$ cat config.mk
export PLATFORM = asap7
export DESIGN_NAME = truco_hand_tracker
export DESIGN_NICKNAME = d
export VERILOG_FILES = /design/src/rtl/truco_hand_tracker.sv
export SDC_FILE = /design/constraint.sdc
export NUM_CORES = 1
export LEC_CHECK = 0
export BUFFER_PORTS_ARGS = -buffer_cell BUFx2_ASAP7_75t_R
export CORE_UTILIZATION = 53
export CORNER = TC
export CTS_BUF_LIST = BUFx4_ASAP7_75t_R BUFx8_ASAP7_75t_R
export DETAILED_ROUTE_END_ITERATION = 10
export PLACE_DENSITY = 0.8
export SKIP_LAST_GASP = 1
export SLEW_MARGIN = 20
export SYNTH_ARGS = -nofsm -noshare
export SYNTH_HDL_FRONTEND = slang
export SYNTH_SLANG_ARGS = --single-unit
$ cat constraint.sdc
# times in ps, capacitances in fF
create_clock -name clk -period 230 [get_ports clk]
set_clock_uncertainty 5 [all_clocks]
set_input_delay 23 -clock clk [delete_from_list [all_inputs] [get_ports clk]]
set_output_delay 23 -clock clk [all_outputs]
set_load 1 [all_outputs]
$ cat src/rtl/truco_hand_tracker.sv
// rtl/truco_hand_tracker.sv - truco hand round history, round counter and winner decision
//
// Records each round result of a truco hand into a per-slot history
// register, counts rounds, decides the hand winner and flags completion.
//
// Optional feature macro: TRUCO_EARLY_END_EN (early decision when the
// trailing team can no longer catch up).
//
// Parameters:
//   NUM_ROUNDS  rounds per hand (odd, >= 1)
//   RW          round counter width (derived)
// Ports:
//   clk          system clock, rising edge
//   clr          asynchronous active-high reset
//   hand_start   strobe: clear history and begin a hand
//   win1/win2    strobe: current round won by team 1 / team 2
//   draw         strobe: current round drawn
//   hist         slot k = [2k+1:2k]: 00 not played, 01 t1, 10 t2, 11 draw
//   round_idx    rounds recorded in the current hand
//   hand_done    level, high while the hand is decided
//   done_pulse   one-cycle pulse when the hand becomes decided
//   hand_winner  00 none, 01 team 1, 10 team 2, 11 tied hand
//   err          one-cycle pulse on more than one result strobe in PLAY
module truco_hand_tracker #(
    parameter int NUM_ROUNDS = 3,
    parameter int RW         = $clog2(NUM_ROUNDS + 1)
) (
    input  logic                    clk,
    input  logic                    clr,
    input  logic                    hand_start,
    input  logic                    win1,
    input  logic                    win2,
    input  logic                    draw,
    output logic [2*NUM_ROUNDS-1:0] hist,
    output logic [RW-1:0]           round_idx,
    output logic                    hand_done,
    output logic                    done_pulse,
    output logic [1:0]              hand_winner,
    output logic                    err
);

    typedef enum logic [1:0] {IDLE, PLAY, DONE} state_t;

    localparam logic [RW-1:0] M_W = RW'(NUM_ROUNDS / 2 + 1);
    localparam logic [RW-1:0] N_W = RW'(NUM_ROUNDS);

    state_t                  state, state_n;
    logic [2*NUM_ROUNDS-1:0] hist_n;
    logic [RW-1:0]           round_idx_n;
    logic [RW-1:0]           c1, c1_n, c2, c2_n;
    logic [1:0]              tb_holder, tb_holder_n;
    logic [1:0]              hand_winner_n;
    logic                    hand_done_n, done_pulse_n, err_n;
    logic                    multi, single, decided;
    logic [1:0]              code;
`ifdef TRUCO_EARLY_END_EN
    logic [RW-1:0]           rem, diff;
    logic [1:0]              lead;
`endif

    assign multi  = (win1 & win2) | (win1 & draw) | (win2 & draw);
    assign single = (win1 | win2 | draw) & ~multi;

    always_ff @(posedge clk or posedge clr) begin
        if (clr) begin
            state       <= IDLE;
            hist        <= '0;
            round_idx   <= '0;
            c1          <= '0;
            c2          <= '0;
            tb_holder   <= 2'b00;
            hand_winner <= 2'b00;
            hand_done   <= 1'b0;
            done_pulse  <= 1'b0;
            err         <= 1'b0;
        end else begin
            state       <= state_n;
            hist        <= hist_n;
            round_idx   <= round_idx_n;
            c1          <= c1_n;
            c2          <= c2_n;
            tb_holder   <= tb_holder_n;
            hand_winner <= hand_winner_n;
            hand_done   <= hand_done_n;
            done_pulse  <= done_pulse_n;
            err         <= err_n;
        end
    end

    always_comb begin
        state_n       = state;
        hist_n        = hist;
        round_idx_n   = round_idx;
        c1_n          = c1;
        c2_n          = c2;
        tb_holder_n   = tb_holder;
        hand_winner_n = hand_winner;
        hand_done_n   = hand_done;
        done_pulse_n  = 1'b0;
        err_n         = 1'b0;
        decided       = 1'b0;
        code          = 2'b00;
`ifdef TRUCO_EARLY_END_EN
        rem           = '0;
        diff          = '0;
        lead          = 2'b00;
`endif
        if (hand_start) begin
            // Any result strobe in this cycle belongs to no hand and is dropped.
            state_n       = PLAY;
            hist_n        = '0;
            round_idx_n   = '0;
            c1_n          = '0;
            c2_n          = '0;
            tb_holder_n   = 2'b00;
            hand_winner_n = 2'b00;
            hand_done_n   = 1'b0;
        end else if (state == PLAY) begin
            if (multi) begin
                err_n = 1'b1;
            end else if (single) begin
                code = win1 ? 2'b01 : (win2 ? 2'b10 : 2'b11);
                for (int k = 0; k < NUM_ROUNDS; k++) begin
                    if (round_idx == RW'(k)) hist_n[2*k +: 2] = code;
                end
                round_idx_n = round_idx + 1'b1;
                if (win1) c1_n = c1 + 1'b1;
                if (win2) c2_n = c2 + 1'b1;
                // First non-draw round owns the tie-break for the rest of the hand.
                if (tb_holder == 2'b00 && !draw) tb_holder_n = code;

                decided = (c1_n >= M_W) || (c2_n >= M_W) || (round_idx_n == N_W);
`ifdef TRUCO_EARLY_END_EN
                // Remaining rounds cannot overturn the leader.
                rem  = N_W - round_idx_n;
                diff = (c1_n > c2_n) ? (c1_n - c2_n) : (c2_n - c1_n);
                lead = (c1_n > c2_n) ? 2'b01 : 2'b10;
                if ((diff > rem) || ((diff == rem) && (rem != '0) && (lead == tb_holder_n)))
                    decided = 1'b1;
`endif
                if (decided) begin
                    state_n      = DONE;
                    hand_done_n  = 1'b1;
                    done_pulse_n = 1'b1;
                    if (c1_n > c2_n)
                        hand_winner_n = 2'b01;
                    else if (c2_n > c1_n)
                        hand_winner_n = 2'b10;
                    else if (tb_holder_n != 2'b00)
                        hand_winner_n = tb_holder_n;
                    else
                        hand_winner_n = 2'b11;
                end
            end
        end
    end

endmodule

==> impl_metrics.yaml, run 1 <==
outcome:
  run_status: "finished, violations left"
  violations: "setup timing"
place:
  dpl.hpwl_um: 274
  gp_congestion: 0.485
  io_buffers: 18
  dpl_worst_slack_ps: -21.7
layout:
  drive_gt1_share_pct: 47.7
  register_area_sq_um: 7.58
  utilization_pct: 75.0
  antenna_cells: 0
  fillers: 183
  area_growth_pct: 34.4
  fin_nets: 204
  multiInputGateArea_sq_um: 8.97
critical_path:
  critPathSlowestCell: "DFFASRHQNx1"
  r2r_start: "c2[0]"
  worstSetupStartpointType: "flip-flop"
  r2r_slack_ps: -17
  r2r-end: "hand_winner[1]"
  critical-path-top-delay-family: "flip-flops"
  path_cells: "BUFx6f -> INVx2 -> AND2x2 -> XNOR2x2 -> AO31x2 -> NOR2x1 -> AO32x1"
  cpPeakStageDelay_ps: 63
  r2r_cells: 7
  critPathRequiredTime_ps: 262
  endpoint_kind: "flip-flop"
  cp_max_fo: 9
  crit_buf_inv: 2
  arrival_ps: 279
  worst-setup-path-type: "flip-flop to flip-flop"
synth:
  synth_area_sq_um: 18.5
  ys_seq_elements: 20
  yosysSeqAreaShare_pct: 41.1
  ys_warn_count: 1
  syn_area_per_cell_sq_um: 0.142
  synth.distinct_cells: 35
  netlist_instances: 130
global_route:
  grt_max_degree: 21
  grt_pass1_vias: 1383
  grt_usage_pct: 7.62
  grt_first_pass_wirelength_um: 598
  gr-total-overflow: 0
timing:
  final.setup.tns_ps: -94.9
  fin_ws_ps: -16.9
  slew_headroom_pct: 47.9
  min_period_ps: 247
  worst-slew-pin-transition_ps: 167
  hold_viol_final: 0
  min_period_over_period_pct: 107
  drv_slew: 0
  rsz0062_at_grt: "true"
  setup_viol: 12
  max_freq_mhz: 4050
routing:
  drt-vias-per-instance: 5.85
  post_drt_wl_per_cell_um: 1.47
  drt_wl_total_um: 352
  dr.pass1.iters: 2
  vias: 1397
  ant_nets: 0
  drc: 0
  drt_first_iter_violations: 28
floorplanning:
  die_h_um: 7.90
  die-area_sq_um: 62.4
  ioPinCount: 19
  core_area_sq_um: 33.1
  die_x_um: 7.90
  rows: 21
  start_util_pct: 55.8
pwr:
  p_leak_nw: 19.7
  powerDensity_mw_per_mm2: 13900
  vdd_ir_drop_max_mv: 9.97
cts:
  clock_sinks: 20
  cts.clk_slew.worst_paths_ps: 22
  cts_root_buffer: "BUFx4"
  insertion_delay_ps: 52
  cts_tree: "done"
  cts_buffers: 3
  holdBufCountCts: 0
  h-tree-depth: 1
  clk_path_buf_depth: 2
hold_path:
  holdCritPathClass: "input pin to asynchronous set/reset pin"
job:
  drv_cap: 0
layout make-up:
class	instances	area share, %
Clock buffer	4	1.94
Timing Repair Buffer	49	16.9
Sequential cell	20	30.6
Inverter	25	5.99
Multi-Input combinational cell	79	36.1
Tie cell	20	3.53
Tap cell	42	4.94
layout by cell type, fill, tap and decap left out, types with 6 or more instances in the layout:
cell | synthesis | final
INVx1 | 22 | 18
NAND2x1 | 11 | 10
BUFx3 | 1 | 28
AO21x1 | 7 | 7
OA211x2 | 10 | 10
INVx2 | 2 | 6
NOR2x1 | 6 | 6
BUFx2 | 2 | 18
DFFASRHQNx1 | 20 | 20
TIEHIx1 | 1 | 20
registers in the layout (all words and copies together), names as in the netlist:
| register | count |
|---|---|
| hand_done | 1 |
| c2 | 2 |
| state | 1 |
| hand_winner | 2 |
| tb_holder | 2 |
| err | 1 |
| done_pulse | 1 |
| hist | 6 |
| c1 | 2 |
| round_idx | 2 |
power by group:
| group | internal (mW) | total [mW] | switching (mW) | leakage [nW] |
|---|---|---|---|---|
| Combinational | 0.0930 | 0.170 | 0.0770 | 16.0 |
| Sequential | 0.0942 | 0.106 | 0.0122 | 3.04 |
| Clock | 0.0381 | 0.0694 | 0.0312 | 0.597 |
| Total | 0.225 | 0.346 | 0.120 | 19.7 |
cells by family after synthesis:
kind of cell               count (synthesis)  synth area share (%)
adders and majority gates                  1                 0.790
DFF                                       20                  41.1
and+or+nand+nor                           38                  19.6
xor gates and xnor gates                   7                  6.16
AOI/OAI and AO/OA                         33                  20.9
other                                      1                 0.237
buffers and inverters                     30                  11.2
worst max path at each step:
stage / startpoint / to / slack (ps) / depth (start not counted)
2_1_floorplan: c2[1] / hand_winner[1] / -17 / 6
4_1_cts: c2[0] / hand_winner[1] / -16 / 6
5_1_grt: c2[0] / hand_winner[1] / -21 / 7
6_report: c2[0] / hand_winner[1] / -17 / 7
3_5_place_dp: c1[0] / hand_winner[1] / -22 / 6
3_3_place_gp: c1[0] / hand_winner[1] / -15 / 6
stage by stage:
stage          instance area [sq um]  total power [mW]  instances  hold WS [ps]
2_1_floorplan                   19.4             0.216        149          29.4
3_3_place_gp                    23.7             0.262        230          56.9
3_5_place_dp                    23.7             0.266        230          57.4
4_1_cts                         24.6             0.342        237          4.13
5_1_grt                         24.8             0.358        239          4.33
6_report                        24.8             0.346        239          2.83
synth_stat cells, drive strengths merged:
cell	instances	area, sq um
AOI21	5	0.583
OA21	5	0.510
OAI21	1	0.117
OR3	7	0.642
OR4	4	0.437
AND4	1	0.102
AND3	4	0.350
NOR3	1	0.160
TIEHI	1	0.0437
OR2	1	0.117
AOI221	1	0.204
NOR2	6	0.525
AO221	1	0.146
AOI211	1	0.175
AND2	3	0.321
AO31	1	0.233
AO21	7	0.612
INV	24	1.08
DFFASRHQN	20	7.58
XOR2	1	0.160
NAND2	11	0.962
AO32	1	0.117
BUF	5	0.642
OA211	10	1.17
CKINVDC	1	0.350
XNOR2	6	0.977
MAJ	1	0.146
timing repair:
item                                    CTS  global route
cloned                                    0             0
setup buffers                             3             2
endpoints found under the hold margin     0             0
endpoints found under the setup margin   12            18
resized for setup                         3             2
pin swaps                                 8            10
layer usage:
metal | vias to the layer above | routed length [um] | GRT usage [%]
M1 | 543 | - | -
M5 | 0 | 10 | 2.00
M3 | 79 | 201 | 18.2
M2 | 760 | 109 | 14.9
M6 | 0 | 0 | 0
M7 | - | 0 | 0
M4 | 15 | 30 | 1.65
No activity file was read; power rests on OpenSTA's default activity.
==> run 2: changes to the inputs <==
CORE_UTILIZATION = 52   (was 53)
CTS_BUF_LIST = BUFx16f_ASAP7_75t_R   (was BUFx4_ASAP7_75t_R BUFx8_ASAP7_75t_R)
PLACE_DENSITY = 0.78   (was 0.8)
==> run 2 against run 1 <==
  * The run still ends with setup timing unresolved
  * Cell count down 1.3%
  * Via count up 1.7%
  * Critical path depth down 1
  * First-iteration DRC count down 71%
  * Die area up 1.4%
  * Largest cell class unchanged
  * Largest power group unchanged
  * Highest routed layer unchanged
==> impl_metrics.yaml, run 2 (synthesis gave the netlist of run 1 again) <==
outcome:
  run_status: "finished, violations left"
  violations: "setup timing"
timing:
  min_period_ps: 246
  drv_slew: 0
  setup_viol: 10
  slew_headroom_pct: 47.1
  worst-slew-pin-transition_ps: 169
  max_freq_mhz: 4070
  min_period_over_period_pct: 107
  hold_viol_final: 0
  final.setup.tns_ps: -92.0
  fin_ws_ps: -15.8
  rsz0062_at_grt: "true"
cts:
  cts_buffers: 3
  clk_path_buf_depth: 2
  cts.clk_slew.worst_paths_ps: 11
  cts_root_buffer: "BUFx16f"
  cts_tree: "done"
  clock_sinks: 20
  insertion_delay_ps: 37
  holdBufCountCts: 0
  h-tree-depth: 1
critical_path:
  r2r_cells: 6
  endpoint_kind: "flip-flop"
  worstSetupStartpointType: "flip-flop"
  r2r-end: "hand_winner[1]"
  worst-setup-path-type: "flip-flop to flip-flop"
  r2r_slack_ps: -16
  critPathRequiredTime_ps: 256
  arrival_ps: 272
  cp_max_fo: 9
  r2r_start: "c2[0]"
place:
  gp_congestion: 0.488
  dpl_worst_slack_ps: -22.3
  io_buffers: 18
  dpl.hpwl_um: 273
  placed_cells: 227
global_route:
  grt_max_degree: 21
  gr-total-overflow: 0
  grt_pass1_vias: 1329
  grt_usage_pct: 7.70
  grt_first_pass_wirelength_um: 600
floorplanning:
  start_util_pct: 55.3
  die-area_sq_um: 63.3
  die_h_um: 7.96
  core_area_sq_um: 33.4
  die_x_um: 7.96
  ioPinCount: 19
  rows: 21
routing:
  drt_first_iter_violations: 8
  ant_nets: 0
  wl_m2_um: 118
  drc: 0
  drt-vias-per-instance: 6.02
  m3_length_um: 199
  dr.pass1.iters: 2
  vias: 1421
  post_drt_wl_per_cell_um: 1.55
  drt_wl_total_um: 365
  dr_wl_m4_um: 37
pwr:
  p_leak_nw: 20.5
  vdd_ir_drop_max_mv: 12.7
  powerDensity_mw_per_mm2: 16200
layout:
  largest_register: "hist"
  area_growth_pct: 37.1
  fin_nets: 201
  fillers: 161
  final_common_cell: "BUFx3"
  final_cells: 236
  antenna_cells: 0
  drive_gt1_share_pct: 46.4
  largest_reg_flops: 6
  layout_common_cells: "24 x BUFx3, 20 x DFFASRHQNx1, 20 x TIEHIx1, 19 x INVx1, 18 x BUFx2"
  utilization_pct: 75.8
hold_path:
  holdCritPathClass: "input pin to asynchronous set/reset pin"
job:
  drv_cap: 0
==> run 2: changes by cell type in the layout (fill, tap and decap cells not counted), sizes merged <==
| cell | change |
|---|---|
| INV | +1 |
| BUF | -4 |
==> run 2: how the worst max path moves through the flow <==
stage                     start             end  depth (start not counted)
after floorplan           c2[1]  hand_winner[1]                          6
after CTS                 c2[0]  hand_winner[1]                          6
after global placement     win2         hist[3]                          7
after detailed placement  c1[0]       hand_done                          6
after global routing      c2[0]  hand_winner[1]                          6
final                     c2[0]  hand_winner[1]                          6
==> run 2: metal layers <==
layer,share of wire [%],vias to the layer above,global-route usage [%]
M1,-,537,-
M6,0,0,0
M2,32,772,15.6
M7,0,-,0
M5,2.7,0,2.48
M4,10,12,2.05
M3,55,100,17.2
==> run 2: critical path, stage by stage (launching register included) <==
cell and delay (ps):
DFFASRHQNx1 59, BUFx6f 26, OA211x2 38, AO21x1 22
OA21x2 25, OR4x1 35, AO32x1 30
==> run 2: where the power goes <==
group          internal [mW]  switching (mW)
registers             0.0953          0.0127
logic                 0.0903          0.0769
clock network         0.0920          0.0418
total                  0.278           0.131
==> run 2: through the flow <==
stage               hold WS (ps)  cell area [sq um]  total power [mW]
global route                24.7               25.3             0.421
CTS                         22.3               25.1             0.405
floorplan                   29.4               19.4             0.216
detailed placement          58.9               23.5             0.261
global placement            57.7               23.5             0.258
finish                      20.9               25.3             0.409
==> run 2: timing repair <==
action,CTS,global route
setup buffers,5,0
pin swaps,3,5
setup endpoints to repair,10,15
gates resized for setup,2,4
==> run 2: cell type report <==
type / count / area (sq um) / share of cell area (%)
multi-input cells: 79 / 9.13 / 36.1
flip-flops and latches: 20 / 7.58 / 30.0
repair buffers: 46 / 3.99 / 15.8
inverters: 25 / 1.47 / 5.82
well taps: 42 / 1.22 / 4.84
clock buffers: 3 / 0.962 / 3.80
tie cells: 20 / 0.875 / 3.46
clock inverters: 1 / 0.0729 / 0.288
